This run uses the ASAP7 PDK with modified .lib files. The gates' delay, capacitance and power values were changed, so the results differ from those of the original ASAP7. The other PDK files (.lef, .gds, wire RC) are unchanged.

--- src/rtl/cdb_arbiter.sv ---
// cdb_arbiter
//   Common-data-bus arbiter for the Tomasulo back end. Each cycle it picks at
//   most one completed result from NUM_FU functional-unit channels and
//   broadcasts it on a registered CDB. The winning unit gets a one-cycle read
//   pulse. The arbitration policy is round-robin (RR_EN=1) or fixed priority
//   (RR_EN=0, lowest index wins). A flush discards every pending result at
//   once. A 32-bit counter tracks the number of broadcasts.
//
// Ports
//   clk_in          system clock, rising edge
//   rst_in          asynchronous active-low reset
//   flush_in        misprediction flush from the ROB
//   fu_valid_in     per-channel "result held" flags
//   fu_rob_ix_in    per-channel ROB index, channel k at [k*ROB_IX_W +: ROB_IX_W]
//   fu_data_in      per-channel result, channel k at [k*DATA_W +: DATA_W]
//   fu_read_out     registered one-cycle acknowledge per channel
//   cdb_valid_out   broadcast valid
//   cdb_rob_ix_out  ROB index of the broadcast result
//   cdb_value_out   broadcast result value
//   cdb_count_out   broadcasts since reset, wraps at 2^32
module cdb_arbiter #(
  parameter int NUM_FU   = 4,
  parameter int ROB_IX_W = 3,
  parameter int DATA_W   = 32,
  parameter bit RR_EN    = 1'b1
) (
  input  logic                         clk_in,
  input  logic                         rst_in,
  input  logic                         flush_in,
  input  logic [NUM_FU-1:0]            fu_valid_in,
  input  logic [NUM_FU*ROB_IX_W-1:0]   fu_rob_ix_in,
  input  logic [NUM_FU*DATA_W-1:0]     fu_data_in,
  output logic [NUM_FU-1:0]            fu_read_out,
  output logic                         cdb_valid_out,
  output logic [ROB_IX_W-1:0]          cdb_rob_ix_out,
  output logic [DATA_W-1:0]            cdb_value_out,
  output logic [31:0]                  cdb_count_out
);

  localparam int PTR_W = (NUM_FU > 1) ? $clog2(NUM_FU) : 1;

  logic [PTR_W-1:0]    rr_ptr;
  logic [PTR_W-1:0]    ptr_next;
  logic [PTR_W-1:0]    grant_ix;
  logic                grant_valid;
  logic [NUM_FU-1:0]   elig;
  logic [NUM_FU-1:0]   grant_onehot;
  logic [ROB_IX_W-1:0] sel_rob;
  logic [DATA_W-1:0]   sel_data;
  int                  search_ix;

  // A channel acknowledged last cycle may still show valid this cycle.
  // Masking it keeps the same result from being broadcast twice.
  assign elig = fu_valid_in & ~fu_read_out;

  // The search order starts at rr_ptr (or at 0 for fixed priority) and wraps.
  // Walking the offsets from last to first lets the earliest eligible channel
  // in search order be the final assignment.
  always_comb begin
    grant_valid = 1'b0;
    grant_ix    = '0;
    search_ix   = 0;
    for (int off = NUM_FU - 1; off >= 0; off--) begin
      search_ix = (RR_EN ? int'(rr_ptr) : 0) + off;
      if (search_ix >= NUM_FU) search_ix = search_ix - NUM_FU;
      if (elig[PTR_W'(search_ix)]) begin
        grant_valid = 1'b1;
        grant_ix    = PTR_W'(search_ix);
      end
    end
  end

  // Select the winner's payload and build its one-hot acknowledge.
  always_comb begin
    sel_rob      = '0;
    sel_data     = '0;
    grant_onehot = '0;
    for (int k = 0; k < NUM_FU; k++) begin
      if (grant_valid && (grant_ix == PTR_W'(k))) begin
        sel_rob         = fu_rob_ix_in[k*ROB_IX_W +: ROB_IX_W];
        sel_data        = fu_data_in[k*DATA_W +: DATA_W];
        grant_onehot[k] = 1'b1;
      end
    end
  end

  // For a non-power-of-2 NUM_FU the pointer needs an explicit wrap.
  assign ptr_next = (grant_ix == PTR_W'(NUM_FU - 1)) ? '0 : grant_ix + 1'b1;

  // Output and pointer registers. A flush acknowledges every eligible channel
  // so the units drop stale results. It makes no broadcast and leaves the
  // pointer and the counter unchanged. When there is no grant the data
  // registers keep their last value.
  always_ff @(posedge clk_in or negedge rst_in) begin
    if (!rst_in) begin
      fu_read_out    <= '0;
      cdb_valid_out  <= 1'b0;
      cdb_rob_ix_out <= '0;
      cdb_value_out  <= '0;
      cdb_count_out  <= '0;
      rr_ptr         <= '0;
    end else if (flush_in) begin
      fu_read_out   <= elig;
      cdb_valid_out <= 1'b0;
    end else if (grant_valid) begin
      fu_read_out    <= grant_onehot;
      cdb_valid_out  <= 1'b1;
      cdb_rob_ix_out <= sel_rob;
      cdb_value_out  <= sel_data;
      cdb_count_out  <= cdb_count_out + 32'd1;
      if (RR_EN) rr_ptr <= ptr_next;
    end else begin
      fu_read_out   <= '0;
      cdb_valid_out <= 1'b0;
    end
  end

endmodule

--- config.mk ---
export PLATFORM = asap7
export DESIGN_NAME = cdb_arbiter
export DESIGN_NICKNAME = d
export VERILOG_FILES = /design/src/rtl/cdb_arbiter.sv
export SDC_FILE = /design/constraint.sdc
export NUM_CORES = 1
export LEC_CHECK = 0
export BC_NLDM_LIB_FILES = /design/modified/asap7sc7p5t_AO_RVT_FF_nldm_211120.lib /design/modified/asap7sc7p5t_INVBUF_RVT_FF_nldm_220122.lib /design/modified/asap7sc7p5t_OA_RVT_FF_nldm_211120.lib /design/modified/asap7sc7p5t_SIMPLE_RVT_FF_nldm_211120.lib /design/modified/asap7sc7p5t_SEQ_RVT_FF_nldm_220123.lib
export BUFFER_PORTS_ARGS = -buffer_cell BUFx2_ASAP7_75t_R
export CAP_MARGIN = 20
export CORE_MARGIN = 2
export CORE_UTILIZATION = 25
export CORNER = BC
export DETAILED_ROUTE_END_ITERATION = 10
export PLACE_DENSITY = 0.58
export REMOVE_ABC_BUFFERS = 1
export SYNTH_ARGS = -nofsm -noshare
export SYNTH_HDL_FRONTEND = slang
export SYNTH_SLANG_ARGS = --single-unit
--- constraint.sdc ---
# times in ps, capacitances in fF
create_clock -name clk_in -period 492 [get_ports clk_in]
set_input_delay 98.4 -clock clk_in [delete_from_list [all_inputs] [get_ports clk_in]]
set_output_delay 98.4 -clock clk_in [all_outputs]
set_load 0.5 [all_outputs]
--- asap7_excerpts/config.mk ---
# From asap7/config.mk (excerpt)
# A value set with ?= is a default, which the design's own settings replace.
export DONT_USE_CELLS          = *x1p*_ASAP7* *xp*_ASAP7*
export DONT_USE_CELLS          += SDF* ICG*
export IO_PLACER_H             ?= M4
export IO_PLACER_V             ?= M5
export PLACE_DENSITY ?= 0.60
export MIN_ROUTING_LAYER       ?= M2
export MIN_CLK_ROUTING_LAYER   ?= M4
export MAX_ROUTING_LAYER       ?= M7
--- asap7_excerpts/tech.lef ---
# From asap7/lef/asap7_tech_1x_201209.lef (excerpt)
LAYER M2
  TYPE ROUTING ;
  DIRECTION HORIZONTAL ;
  WIDTH 0.018 ;
  PITCH 0.045 0.036 ;
END M2
LAYER M3
  TYPE ROUTING ;
  DIRECTION VERTICAL ;
  PITCH 0.036 ;
  WIDTH 0.018 ;
END M3
LAYER M4
  TYPE ROUTING ;
  DIRECTION HORIZONTAL ;
  PITCH 0.048 ;
  WIDTH 0.024 ;
END M4
LAYER M5
  TYPE ROUTING ;
  DIRECTION VERTICAL ;
  PITCH 0.048 ;
  WIDTH 0.024 ;
END M5
LAYER M6
  TYPE ROUTING ;
  DIRECTION HORIZONTAL ;
  PITCH 0.064 ;
  WIDTH 0.032 ;
END M6
LAYER M7
  TYPE ROUTING ;
  DIRECTION VERTICAL ;
  PITCH 0.064 ;
  WIDTH 0.032 ;
  TYPE ROUTING ;
  DIRECTION VERTICAL ;
END M7
# From asap7/lef/asap7sc7p5t_28_R_1x_220121a.lef (excerpt)
SITE asap7sc7p5t
  CLASS CORE ;
  SIZE 0.054 BY 0.270 ;
END asap7sc7p5t
--- asap7_excerpts/setRC.tcl ---
# From asap7/setRC.tcl (excerpt)
# kohm/um and fF/um, for estimates until the routed wires are extracted.
set_layer_rc -layer M2 -resistance 4.62311E-02 -capacitance 1.84542E-01
set_layer_rc -layer M3 -resistance 3.63251E-02 -capacitance 1.53955E-01
set_layer_rc -layer M4 -resistance 2.03083E-02 -capacitance 1.89434E-01
set_layer_rc -layer M5 -resistance 1.93005E-02 -capacitance 1.71593E-01
set_layer_rc -layer M6 -resistance 1.18619E-02 -capacitance 1.76146E-01
set_layer_rc -layer M7 -resistance 1.25311E-02 -capacitance 1.47030E-01
set_wire_rc -signal -resistance 3.23151E-02 -capacitance 1.73323E-01
set_wire_rc -clock -resistance 5.13971E-02 -capacitance 1.44549E-01
--- asap7_excerpts/modified/cells.lib ---
/* Modified .lib (not the original ASAP7 values) */
/* Excerpt of the modified library that the flow read. It holds, for a selection of cell families,
   the type with the most instances after synthesis (run 1). Some cells of the worst setup path
   after synthesis (run 1) are included. Some of that path's arcs have their delay table, with only
   the index points near the path's slews and loads. Where several tables fit an arc's edges, the
   slowest sets its delay; tables that set no delay on this path are left out. The other tables are
   samples, cut to their first index points. All files have the units and conditions of the first.
   Everything else is left out. */
/* /design/modified/asap7sc7p5t_AO_RVT_FF_nldm_211120.lib (modified) */
library (asap7sc7p5t_AO_RVT_FF_nldm_211120) {
  delay_model : table_lookup;
  capacitive_load_unit (1,ff);
  leakage_power_unit : "1pW";
  time_unit : "1ps";
  voltage_unit : "1V";
  input_threshold_pct_fall : 50;
  input_threshold_pct_rise : 50;
  nom_voltage : 0.77;
  output_threshold_pct_fall : 50;
  output_threshold_pct_rise : 50;
  slew_lower_threshold_pct_fall : 10;
  slew_lower_threshold_pct_rise : 10;
  slew_upper_threshold_pct_fall : 90;
  slew_upper_threshold_pct_rise : 90;
  lu_table_template (delay_template_7x7_x1) {
    variable_1 : input_net_transition;
    variable_2 : total_output_net_capacitance;
  }
  cell (AO21x1_ASAP7_75t_R) {
    area : 0.08748;
    leakage_power () {
      value : 168.951;
    }
    pin (Y) {
      direction : output;
      function : "(A1 * A2) + (B)";
      timing () {
        related_pin : "B";
        timing_sense : positive_unate;
        timing_type : combinational;
        when : "(!A1 * A2)";
        cell_fall (delay_template_7x7_x1) {
          index_1 ("5, 10, 20");
          index_2 ("0.72, 1.44, 2.88");
          values ( \
            "10.7898, 12.3616, 15.0921", \
            "11.5925, 13.1655, 15.888", \
            "13.0963, 14.6849, 17.4238" \
          );
        }
      }
    }
    pin (A1) {
      direction : input;
      capacitance : 0.502206;
    }
    pin (A2) {
      direction : input;
      capacitance : 0.51368;
    }
    pin (B) {
      direction : input;
      capacitance : 0.513915;
    }
  }
}
/* /design/modified/asap7sc7p5t_INVBUF_RVT_FF_nldm_220122.lib (modified) */
library (asap7sc7p5t_INVBUF_RVT_FF_nldm_211120) {
  lu_table_template (delay_template_7x7_x1) {
    variable_1 : input_net_transition;
    variable_2 : total_output_net_capacitance;
  }
  power_lut_template (power_template_7x7_x1) {
    variable_1 : input_transition_time;
    variable_2 : total_output_net_capacitance;
  }
  cell (BUFx2_ASAP7_75t_R) {
    area : 0.0729;
    leakage_power () {
      value : 159.171;
    }
    pin (Y) {
      direction : output;
      function : "A";
      timing () {
        related_pin : "A";
        timing_sense : positive_unate;
        timing_type : combinational;
        cell_fall (delay_template_7x7_x1) {
          index_1 ("5, 10, 20");
          index_2 ("1.44, 2.88, 5.76, 11.52, 23.04");
          values ( \
            "13.5291, 15.7616, 19.6152, 26.6266, 40.2199", \
            "15.1833, 17.4176, 21.2416, 28.2509, 41.8592", \
            "18.3402, 20.5832, 24.41, 31.3767, 44.9775" \
          );
        }
      }
      internal_power () {
        related_pin : "A";
        rise_power (power_template_7x7_x1) {
          index_1 ("5, 10");
          index_2 ("1.44, 2.88, 5.76");
          values ( \
            "0.189258, 0.197895, 0.207062", \
            "0.183593, 0.191113, 0.19984" \
          );
        }
      }
    }
    pin (A) {
      direction : input;
      capacitance : 0.455863;
    }
  }
  cell (INVx1_ASAP7_75t_R) {
    area : 0.04374;
    leakage_power () {
      value : 64.9062;
    }
    pin (Y) {
      direction : output;
      function : "!A";
      timing () {
        related_pin : "A";
        timing_sense : negative_unate;
        timing_type : combinational;
        cell_rise (delay_template_7x7_x1) {
          index_1 ("5, 10, 20");
          index_2 ("0.72, 1.44, 2.88");
          values ( \
            "4.53029, 6.25288, 9.62597", \
            "5.8195, 7.71972, 11.0776", \
            "7.64398, 10.168, 14.1454" \
          );
        }
      }
    }
    pin (A) {
      direction : input;
      capacitance : 0.622182;
    }
  }
}
/* /design/modified/asap7sc7p5t_OA_RVT_FF_nldm_211120.lib (modified) */
library (asap7sc7p5t_OA_RVT_FF_nldm_211120) {
  lu_table_template (delay_template_7x7_x1) {
    variable_1 : input_net_transition;
    variable_2 : total_output_net_capacitance;
  }
  cell (OA21x2_ASAP7_75t_R) {
    area : 0.10206;
    leakage_power () {
      value : 243.89;
    }
    pin (Y) {
      direction : output;
      function : "(A1 * B) + (A2 * B)";
      timing () {
        related_pin : "A1";
        timing_sense : positive_unate;
        timing_type : combinational;
        cell_rise (delay_template_7x7_x1) {
          index_1 ("5, 10");
          index_2 ("1.44, 2.88");
          values ( \
            "18.6205, 21.6333", \
            "20.3604, 23.3739" \
          );
        }
      }
    }
    pin (A1) {
      direction : input;
      capacitance : 0.445217;
    }
    pin (A2) {
      direction : input;
      capacitance : 0.466913;
    }
    pin (B) {
      direction : input;
      capacitance : 0.458151;
    }
  }
}
/* /design/modified/asap7sc7p5t_SIMPLE_RVT_FF_nldm_211120.lib (modified) */
library (asap7sc7p5t_SIMPLE_RVT_FF_nldm_250407) {
  lu_table_template (delay_template_7x7) {
    variable_1 : input_net_transition;
    variable_2 : total_output_net_capacitance;
  }
  power_lut_template (power_template_7x7) {
    variable_1 : input_transition_time;
    variable_2 : total_output_net_capacitance;
  }
  cell (AND2x2_ASAP7_75t_R) {
    area : 0.08748;
    cell_leakage_power : 258.632;
    leakage_power () {
      value : 258.632;
    }
    pin (Y) {
      direction : output;
      function : "(A * B)";
      timing () {
        related_pin : "A";
        timing_sense : positive_unate;
        timing_type : combinational;
        cell_rise (delay_template_7x7) {
          index_1 ("5, 10, 20");
          index_2 ("1.44, 2.88, 5.76");
          values ( \
            "10.9948, 12.8775, 16.1251", \
            "11.7287, 13.6096, 16.8529", \
            "13.0384, 14.9293, 18.1822" \
          );
        }
      }
      internal_power () {
        related_pin : "B";
        rise_power (power_template_7x7) {
          index_1 ("5, 10");
          index_2 ("1.44, 2.88, 5.76");
          values ( \
            "0.525501, 0.54305, 0.55994", \
            "0.517555, 0.532894, 0.551494" \
          );
        }
      }
    }
    pin (A) {
      direction : input;
      capacitance : 0.401524;
    }
    pin (B) {
      direction : input;
      capacitance : 0.409678;
    }
  }
  cell (NAND2x1_ASAP7_75t_R) {
    area : 0.08748;
    cell_leakage_power : 181.827;
    leakage_power () {
      value : 181.827;
    }
    pin (Y) {
      direction : output;
      function : "(!A) + (!B)";
      timing () {
        related_pin : "A";
        timing_sense : negative_unate;
        timing_type : combinational;
        cell_rise (delay_template_7x7) {
          index_1 ("5, 10, 20");
          index_2 ("0.72, 1.44, 2.88");
          values ( \
            "5.35091, 6.73247, 9.41802", \
            "6.48185, 7.87166, 10.5755", \
            "8.48307, 10.1367, 12.9472" \
          );
        }
      }
    }
    pin (A) {
      direction : input;
      capacitance : 1.04661;
    }
    pin (B) {
      direction : input;
      capacitance : 1.04813;
    }
  }
  cell (NOR2x1_ASAP7_75t_R) {
    area : 0.08748;
    cell_leakage_power : 106.425;
    leakage_power () {
      value : 106.425;
    }
    pin (Y) {
      direction : output;
      function : "(!A * !B)";
      timing () {
        related_pin : "A";
        timing_sense : negative_unate;
        timing_type : combinational;
        cell_rise (delay_template_7x7) {
          index_1 ("5, 10");
          index_2 ("0.72, 1.44");
          values ( \
            "5.56019, 7.10824", \
            "6.55892, 8.15638" \
          );
        }
      }
    }
    pin (A) {
      direction : input;
      capacitance : 0.904235;
    }
    pin (B) {
      direction : input;
      capacitance : 0.916478;
    }
  }
  cell (OR3x1_ASAP7_75t_R) {
    area : 0.08748;
    cell_leakage_power : 99.7452;
    leakage_power () {
      value : 99.7452;
    }
    pin (Y) {
      direction : output;
      function : "(A) + (B) + (C)";
      timing () {
        related_pin : "A";
        timing_sense : positive_unate;
        timing_type : combinational;
        cell_fall (delay_template_7x7) {
          index_1 ("10, 20, 40, 80");
          index_2 ("1.44, 2.88");
          values ( \
            "25.7068, 30.7331", \
            "29.0654, 34.092", \
            "34.4235, 39.5796", \
            "42.3013, 47.4941" \
          );
        }
      }
      timing () {
        related_pin : "C";
        timing_sense : positive_unate;
        timing_type : combinational;
        cell_fall (delay_template_7x7) {
          index_1 ("10, 20, 40");
          index_2 ("0.72, 1.44, 2.88");
          values ( \
            "24.3463, 27.3743, 32.399", \
            "26.3555, 29.3696, 34.3966", \
            "29.3658, 32.4794, 37.6516" \
          );
        }
      }
    }
    pin (A) {
      direction : input;
      capacitance : 0.627547;
    }
    pin (B) {
      direction : input;
      capacitance : 0.58866;
    }
    pin (C) {
      direction : input;
      capacitance : 0.620417;
    }
  }
  cell (OR5x1_ASAP7_75t_R) {
    area : 0.11664;
    pin (Y) {
      direction : output;
      function : "(A) + (B) + (C) + (D) + (E)";
      timing () {
        related_pin : "B";
        timing_sense : positive_unate;
        timing_type : combinational;
        cell_fall (delay_template_7x7) {
          index_1 ("10, 20");
          index_2 ("2.88, 5.76");
          values ( \
            "43.5416, 53.563", \
            "45.9709, 56.0134" \
          );
        }
      }
    }
    pin (A) {
      direction : input;
      capacitance : 0.544646;
    }
    pin (B) {
      direction : input;
      capacitance : 0.501579;
    }
    pin (C) {
      direction : input;
      capacitance : 0.499655;
    }
    pin (D) {
      direction : input;
      capacitance : 0.500045;
    }
    pin (E) {
      direction : input;
      capacitance : 0.539183;
    }
  }
  cell (TIEHIx1_ASAP7_75t_R) {
    area : 0.04374;
    cell_leakage_power : 1.73834;
    leakage_power () {
      value : 1.73834;
    }
    pin (H) {
      direction : output;
      function : "1";
    }
  }
  cell (XNOR2x1_ASAP7_75t_R) {
    area : 0.17496;
    pin (Y) {
      direction : output;
      function : "(A * B) + (!A * !B)";
      timing () {
        related_pin : "B";
        timing_sense : positive_unate;
        timing_type : combinational;
        when : "A";
        cell_fall (delay_template_7x7) {
          index_1 ("5, 10, 20");
          index_2 ("0.72, 1.44");
          values ( \
            "15.1021, 17.1584", \
            "17.0827, 19.1285", \
            "20.5838, 22.6291" \
          );
        }
      }
    }
    pin (A) {
      direction : input;
      capacitance : 1.21048;
    }
    pin (B) {
      direction : input;
      capacitance : 1.22345;
    }
  }
  cell (XNOR2x2_ASAP7_75t_R) {
    area : 0.16038;
    cell_leakage_power : 294.837;
    leakage_power () {
      value : 294.837;
    }
    pin (Y) {
      direction : output;
      function : "(A * B) + (!A * !B)";
    }
    pin (A) {
      direction : input;
      capacitance : 0.779213;
    }
    pin (B) {
      direction : input;
      capacitance : 0.730325;
    }
  }
}
/* /design/modified/asap7sc7p5t_SEQ_RVT_FF_nldm_220123.lib (modified) */
library (asap7sc7p5t_SEQ_RVT_FF_nldm_220123) {
  lu_table_template (delay_template_7x7) {
    variable_1 : input_net_transition;
    variable_2 : total_output_net_capacitance;
  }
  power_lut_template (passive_power_template_7x1) {
    variable_1 : input_transition_time;
  }
  cell (DFFASRHQNx1_ASAP7_75t_R) {
    area : 0.37908;
    leakage_power () {
      value : 417.569;
    }
    pin (QN) {
      direction : output;
      function : "IQN";
      timing () {
        related_pin : "CLK";
        timing_sense : non_unate;
        timing_type : rising_edge;
        cell_rise (delay_template_7x7) {
          index_1 ("5, 10, 20");
          index_2 ("0.72, 1.44, 2.88");
          values ( \
            "27.7079, 30.3569, 34.7291", \
            "28.8443, 31.5007, 35.8751", \
            "30.8751, 33.5319, 37.9058" \
          );
        }
      }
    }
    pin (CLK) {
      direction : input;
      capacitance : 0.442774;
      internal_power () {
        when : "(!D * !RESETN * !SETN * !QN)";
        rise_power (passive_power_template_7x1) {
          index_1 ("5, 10, 20");
          values ( \
            "0.22746, 0.224169, 0.220981" \
          );
        }
      }
    }
    pin (D) {
      direction : input;
      capacitance : 0.548618;
    }
    pin (RESETN) {
      direction : input;
      capacitance : 0.70656;
    }
    pin (SETN) {
      direction : input;
      capacitance : 1.02472;
    }
    ff (IQN,IQNN) {
      clear : "!SETN";
      clocked_on : "CLK";
      next_state : "!D";
      preset : "!RESETN";
    }
  }
}
(results with the modified .lib)
### The excerpt's cells in the synthesized netlist (run 1)

Instances and area:

| cell type | number | area of all instances (µm²) |
|---|---|---|
| AND2x2 | 77 | 6.736 |
| INVx1 | 77 | 3.368 |
| DFFASRHQNx1 | 74 | 28.052 |
| BUFx2 | 66 | 4.811 |
| OA21x2 | 39 | 3.980 |
| AO21x1 | 36 | 3.149 |
| XNOR2x2 | 27 | 4.330 |
| OR3x1 | 21 | 1.837 |
| NAND2x1 | 10 | 0.875 |
| NOR2x1 | 8 | 0.700 |
| XNOR2x1 | 3 | 0.525 |
| OR5x1 | 2 | 0.233 |
| TIEHIx1 | 1 | 0.044 |
| other types (11) | 100 | 11.737 |
| all cells | 541 | 70.378 |

### Worst setup path after synthesis (run 1), arc by arc

No wires, ideal clock.

| start of the path | value |
|---|---|
| path type | in2reg |
| arrival at the input port | 98.4 ps |

Arcs:

| cell type | timing arc | edges | slew at the input (ps) | load capacitance (fF) | cell delay (ps) |
|---|---|---|---|---|---|
| BUFx2 | A to Y | fall to fall | 0.0 | 4.82 | 16.7 |
| AO21x1 | B to Y | fall to fall | 15.2 | 0.46 | 11.8 |
| BUFx2 | A to Y | fall to fall | 4.4 | 5.76 | 19.4 |
| OR5x1 | B to Y | fall to fall | 17.4 | 4.22 | 50.0 |
| OR3x1 | A to Y | fall to fall | 34.2 | 2.52 | 36.7 |
| OR3x1 | C to Y | fall to fall | 21.0 | 1.22 | 28.6 |
| XNOR2x1 | B to Y | fall to fall | 13.1 | 0.55 | 17.7 |

| at the end point | value |
|---|---|
| arrival time | 279.4 ps |
| data required time | 487.4 ps |
| slack | 208.0 ps |

(results with the modified .lib)
==> flow_summary.yaml, run 1 <==
synth:
  synthDistinctLibCells: 24
  syn_inst: 541
  synth-seq-cells: 74
  synth-simple-area-share_pct: 21.2
  synth.cell_area_um2: 70.4
  synth.avg_cell_area_um2: 0.130
  synth_comb_area_leader: "simple AND/OR/NAND/NOR gates"
  synth_xor_area_share_pct: 6.90
  ys_seq_area_share_pct: 39.9
  synth_fa_ha_area_share_pct: 0
  synth-compound-area-share_pct: 20.4
  synth_warnings: 1
detailed_routing:
  vias: 5597
  ant_nets: 0
  drt_pass1_iterations: 4
  vias_per_cell: 6.19
  drt_iter0_drc: 161
  drt-total-wl_um: 2130
  wl_per_cell_um: 2.35
  drc: 0
timing:
  hold_ws_ps: 33.4
  fin_crit_sh_pct: 54.6
  min_period_ps: 269
  finalHoldViolations: 0
  clock.fmax_ghz: 3.72
  grt_setup_unrepaired: "no"
  worstMarginPinSlew_ps: 236
  max_slew_margin_pct: 26.2
  setup_ws_ps: 223
  slew_viol_final: 0
  tns_ps: 0
  setup_viol: 0
  skew_ps: 2.50
placement:
  place_congestion: 0.549
  dp_slack_ps: 177
  dp_hpwl_um: 1650
  io_buffers: 218
  place_area_um2: 88.5
  dpl.cell_count: 891
floorplan:
  rows: 61
  io-pin-count: 219
  initial_core_util_pct: 25.6
  die_h_um: 20.8
  die_width_um: 20.8
  dieArea_um2: 432
  core_area_um2: 275
clock_tree:
  cts_setup_buffers: 0
  post_cts_resize_count: 0
  insertion_delay_ps: 46
  htreeDepth: 3
  cts_tree: "built"
  clock_sinks: 74
  cts.path.max_buffers: 2
  postCtsHoldBufs: 0
  cts-root-buf: "BUFx4"
  cts_buffers: 9
  clk_pin_slew_worst_paths_ps: 17
critical_path:
  worstPathArrival_ps: 311
  reg2reg_from: "cdb_count_out[6]"
  crit_path_max_fanout: 6
  r2r_setup_slack_ps: 223
  r2r_end: "cdb_count_out[29]"
  cp.required_ps: 534
  cp-start-kind: "flop"
  cp-end-kind: "flop"
  critPathKind: "reg2reg"
  r2r_cells: 6
worst_hold_path:
  hold-path-endpoint: "cdb_count_out[31]"
  hold_depth: 2
  hold_class: "reg2reg"
  min-delay-start: "cdb_count_out[31]"
grt:
  overflow: 0
  grt_pass1_vias: 5440
  grt_max_degree: 75
  grt_use_total_pct: 5.87
  grt_pass1_wl_um: 3170
layout:
  final_cell_mix: "219 x BUFx2, 77 x INVx1, 77 x AND2x2, 74 x DFFASRHQNx1, 74 x TIEHIx1"
  final_common_cell: "BUFx2"
  diodes: 0
  area_growth_pct: 27.4
  fillers: 1367
  final_layout_size_suffix_gt1_share_pct: 49.0
  nets: 927
  utilization_pct: 32.6
  final_area_um2: 89.7
  instances_no_fill: 904
flow_run:
  cap_violations: 0
power_and_ir_drop:
  power.density_nw_per_um2: 9320
  max-vdd-ir-drop_uv: 3650
  p_leak_nw: 100
  p_total_mw: 0.836
outcome:
  status: "complete, no violations"
-- critical path, stage by stage, from the launching register on --
cell,delay (ps)
DFFASRHQNx1,38
OR3x1,35
OR4x1,42
OR5x1,59
OR3x1,41
OR3x1,30
XNOR2x1,18
-- flip-flops by register name, summed over array words and instances (netlist names) --
name,count
cdb_count_out,32
cdb_rob_ix_out,3
cdb_valid_out,1
cdb_value_out,32
fu_read_out,4
rr_ptr,2
-- cells in the mapped netlist --
| master | instances | area [um2] |
|---|---|---|
| AO221x1 | 34 | 4.96 |
| OA21x2 | 39 | 3.98 |
| AOI22x1 | 2 | 0.292 |
| NOR2x1 | 8 | 0.700 |
| AND2x2 | 77 | 6.74 |
| OAI21x1 | 5 | 0.583 |
| OR5x1 | 2 | 0.233 |
| OA211x2 | 2 | 0.233 |
| AO21x1 | 36 | 3.15 |
| OR4x1 | 10 | 1.02 |
| AOI211x1 | 1 | 0.175 |
| AOI221x1 | 2 | 0.408 |
| NAND2x1 | 10 | 0.875 |
| INVx1 | 77 | 3.37 |
| OA31x2 | 1 | 0.219 |
| OR3x1 | 21 | 1.84 |
| TIEHIx1 | 1 | 0.0437 |
| DFFASRHQNx1 | 74 | 28.1 |
| XNOR2x1 | 3 | 0.525 |
| XNOR2x2 | 27 | 4.33 |
| AND3x1 | 37 | 3.24 |
| AO32x1 | 3 | 0.350 |
| BUFx2 | 66 | 4.81 |
| OR2x2 | 3 | 0.262 |
-- per-layer routing --
| layer | vias to the layer above | wire (um) | global-route usage (%) |
|---|---|---|---|
| M5 | 0 | 139 | 2.28 |
| M4 | 89 | 360 | 5.55 |
| M2 | 2957 | 816 | 12.1 |
| M7 | - | 0 | 0 |
| M3 | 378 | 808 | 9.55 |
| M6 | 0 | 0 | 0 |
| M1 | 2173 | - | - |
-- power breakdown --
part	leakage [nW]	switching, mW	internal [mW]
Sequential	18.1	0.0358	0.199
Combinational	80.2	0.234	0.253
Clock	1.66	0.0724	0.0414
Total	100	0.343	0.494
-- kinds of logic after synthesis --
kind of cell | after synthesis
AO/OA/AOI/OAI | 125
buffers and inverters | 143
XOR/XNOR | 30
other | 1
AND/OR/NAND/NOR | 168
flip-flops | 74
-- worst max path at each step --
stage,from,endpoint
floorplan,fu_valid_in[0],rr_ptr[1]
global placement,fu_valid_in[0],cdb_value_out[0]
detailed placement,fu_valid_in[0],cdb_value_out[30]
CTS,cdb_count_out[6],cdb_count_out[29]
global route,fu_valid_in[0],cdb_rob_ix_out[1]
finish,cdb_count_out[6],cdb_count_out[29]
-- final cells by class --
cell class                 instances  area (um2)  share of cell area, %
inverter                          77        3.37                   3.75
multi-input combinational        323        34.1                   38.0
tie                               74        3.24                   3.61
clock inverter                     3       0.233                  0.260
tap                              122        3.56                   3.97
timing repair buffer             221        16.2                   18.0
clock buffer                      10       0.991                   1.11
sequential                        74        28.1                   31.3
Note: power is estimated with default switching activity, not from simulation.
==> run 2, diff against run 1 <==
--- a/config.mk
+++ b/config.mk
@@ -5,6 +5,7 @@
 export SDC_FILE = /design/constraint.sdc
 export NUM_CORES = 1
 export LEC_CHECK = 0
+export ABC_AREA = 1
 export BC_NLDM_LIB_FILES = /design/modified/asap7sc7p5t_AO_RVT_FF_nldm_211120.lib /design/modified/asap7sc7p5t_INVBUF_RVT_FF_nldm_220122.lib /design/modified/asap7sc7p5t_OA_RVT_FF_nldm_211120.lib /design/modified/asap7sc7p5t_SIMPLE_RVT_FF_nldm_211120.lib /design/modified/asap7sc7p5t_SEQ_RVT_FF_nldm_220123.lib
 export BUFFER_PORTS_ARGS = -buffer_cell BUFx2_ASAP7_75t_R
 export CAP_MARGIN = 20
@@ -12,7 +13,7 @@
 export CORE_UTILIZATION = 25
 export CORNER = BC
 export DETAILED_ROUTE_END_ITERATION = 10
-export PLACE_DENSITY = 0.58
+export PLACE_DENSITY = 0.57
 export REMOVE_ABC_BUFFERS = 1
 export SYNTH_ARGS = -nofsm -noshare
 export SYNTH_HDL_FRONTEND = slang
==> constraint.sdc (replaced) <==
# times in ps, capacitances in fF
create_clock -name clk_in -period 230 [get_ports clk_in]
set_input_delay 46 -clock clk_in [delete_from_list [all_inputs] [get_ports clk_in]]
set_output_delay 46 -clock clk_in [all_outputs]
set_load 0.5 [all_outputs]
(results with the modified .lib)
==> run 2 against run 1 <==
Net effect:
- via count increased by 29%
- clock skew up 0.25 ps
- combinational power rose to 7.0 times the previous value
- global-route usage down 0.066 points
- first-iteration DRC count shrank 47%
- sequential power grew 150%
- critical path type unchanged
==> flow_summary.yaml, run 2 <==
critical_path:
  crit_path_max_fanout: 21
  worstPathArrival_ps: 249
  cp.required_ps: 268
  cp-start-kind: "flop"
  cp-end-kind: "flop"
  critPathKind: "reg2reg"
  r2r_setup_slack_ps: 18
timing:
  setup_viol: 0
  fin_crit_sh_pct: 92.0
  hold_ws_ps: 8.44
  clock.fmax_ghz: 4.73
  setup_ws_ps: 18.4
  max_slew_margin_pct: 67.5
  grt_setup_unrepaired: "no"
  tns_ps: 0
  worstMarginPinSlew_ps: 104
  slew_viol_final: 0
  finalHoldViolations: 0
  min_period_ps: 212
  skew_ps: 2.75
clock_tree:
  insertion_delay_ps: 48
  cts-root-buf: "BUFx4"
  postCtsHoldBufs: 0
  clock_sinks: 74
  htreeDepth: 3
  cts_buffers: 9
  clk_pin_slew_worst_paths_ps: 17
  cts.path.max_buffers: 2
  cts_tree: "built"
  post_cts_resize_count: 0
  cts_setup_buffers: 0
grt:
  overflow: 0
  grt_pass1_vias: 6903
  grt_pass1_wl_um: 4030
  grt_max_degree: 41
  grt_use_total_pct: 5.81
detailed_routing:
  drt_pass1_iterations: 4
  drc: 0
  drt-total-wl_um: 2680
  vias_per_cell: 5.87
  ant_nets: 0
  wl_per_cell_um: 2.18
  vias: 7205
  drt_iter0_drc: 86
synth:
  yosysTopAreaCell: "DFFASRHQNx1"
  synthDistinctLibCells: 28
  synth.cell_area_um2: 97.6
  ys_seq_area_share_pct: 28.7
  yosys.area.top_type_share_pct: 28.7
  synth_common_cells: "183 x NAND2x1, 152 x INVx1, 87 x AOI21x1"
  synth-seq-cells: 74
  async_flop_share_pct: 100
  synth-main-ff-cell: "DFFASRHQNx1"
  synth.avg_cell_area_um2: 0.123
  syn_inst: 794
  synthTopCellsByArea: "DFFASRHQNx1 29%, NAND2x1 16%, NAND3x1 14%"
  synth_warnings: 1
  yosysMostFrequentCell: "NAND2x1"
layout:
  final_cell_mix: "220 x BUFx2, 183 x NAND2x1, 151 x INVx1, 87 x AOI21x1, 86 x NAND3x1"
  area_growth_pct: 22.6
  final_layout_size_suffix_gt1_share_pct: 28.0
  utilization_pct: 31.3
  final_common_cell: "BUFx2"
  largestRegisters: "cdb_count_out (32), cdb_value_out (32), fu_read_out (4)"
  nets: 1227
  diodes: 0
floorplan:
  die_h_um: 23.8
  die_width_um: 23.8
  core_area_um2: 382
  dieArea_um2: 564
  io-pin-count: 219
  rows: 72
  initial_core_util_pct: 25.5
placement:
  dp_slack_ps: 24.6
  place_congestion: 0.549
  io_buffers: 218
  dp_hpwl_um: 2230
power_and_ir_drop:
  max-vdd-ir-drop_uv: 15500
  p_switching_mw: 2.50
  p_total_mw: 4.24
  power.density_nw_per_um2: 35500
  p_seq_share_pct: 13.6
  pwr-share-clk_pct: 6.2
  sw_frac_of_total_pct: 59.0
  pwr-share-comb_pct: 80.2
  p_leak_nw: 140
  p_int_mw: 1.74
worst_hold_path:
  hold_class: "in2reg"
outcome:
  status: "complete, no violations"
flow_run:
  cap_violations: 0
## run 2: changes by cell type after synthesis, moves of 21 or more
cell | previous run | this run
NOR2x1 | 8 | 69
XNOR2x2 | 27 | 0
NAND2x1 | 10 | 183
BUFx2 | 66 | 20
OA21x2 | 39 | 2
INVx1 | 77 | 152
NAND3x1 | 0 | 86
AND2x2 | 77 | 6
OR3x1 | 21 | 0
AOI21x1 | 0 | 87
AO221x1 | 34 | 0
## run 2: logic make-up (layout without fill, tap and decap cells)
logic type / after synthesis / after routing / synth area share [%]
compound gates: 118 / 118 / 13.4
xor+xnor: 20 / 20 / 3.29
buf+inv: 204 / 421 / 13.7
flops: 74 / 74 / 28.7
other cells: 1 / 74 / 0.0448
simple gates: 377 / 377 / 40.8
## run 2: final timing paths
path                                        start                 to  cells after the start
worst max register to register          rr_ptr[0]   cdb_value_out[7]                     14
worst max-delay path                    rr_ptr[0]   cdb_value_out[7]                     14
worst min register to register  cdb_value_out[14]  cdb_value_out[14]                      3
worst min-delay path              fu_data_in[125]  cdb_value_out[29]                      3
max in group asynchronous                  rst_in   cdb_value_out[6]                      2
min in group asynchronous                  rst_in  cdb_count_out[28]                      1
## run 2: per-stage QoR
step	instance area (um2)	instances
final	120	1228
after floorplan	94.6	822
after global routing	120	1228
after global placement	118	1213
after CTS	120	1228
after detailed placement	118	1213
## run 2: routing by layer
metal  up-vias  wire [um]  global-route usage (%)
M1        2920          -                       -
M2        3759       1050                    12.5
M3         413       1090                    9.90
M4         113        374                    4.22
M5           0        164                    2.25
M6           0          0                       0
M7           -          0                       0
## run 2: area by class of cell
class	count	area [um2]
Clock buffer	12	1.18
Clock inverter	3	0.190
Fill cell	1901	262
Inverter	159	7.16
Multi-Input combinational cell	515	56.1
Sequential cell	74	28.1
Tap cell	144	4.20
Tie cell	74	3.24
Timing Repair Buffer	247	19.5
## run 2: worst max-delay path, stage by stage (launching register included)
cell	delay, ps
DFFASRHQNx1	57
INVx6	14
NAND2x1	6
NAND2x1	7
AOI21x1	7
NOR2x2	9
NAND2x2	5
AOI21x1	9
INVx1	6
AOI21x1	13
BUFx6f	21
NAND2x1	9
NAND2x1	8
NAND2x1	5
AOI21x1	5
## run 2: power groups by stage
stage | clock (mW) | combinational (mW) | sequential [mW]
finish | 0.262 | 3.40 | 0.578
CTS | 0.276 | 3.47 | 0.579
global route | 0.290 | 3.64 | 0.588
detailed placement | 0 | 3.46 | 0.588
floorplan | 0 | 2.41 | 0.603
global placement | 0 | 3.45 | 0.587
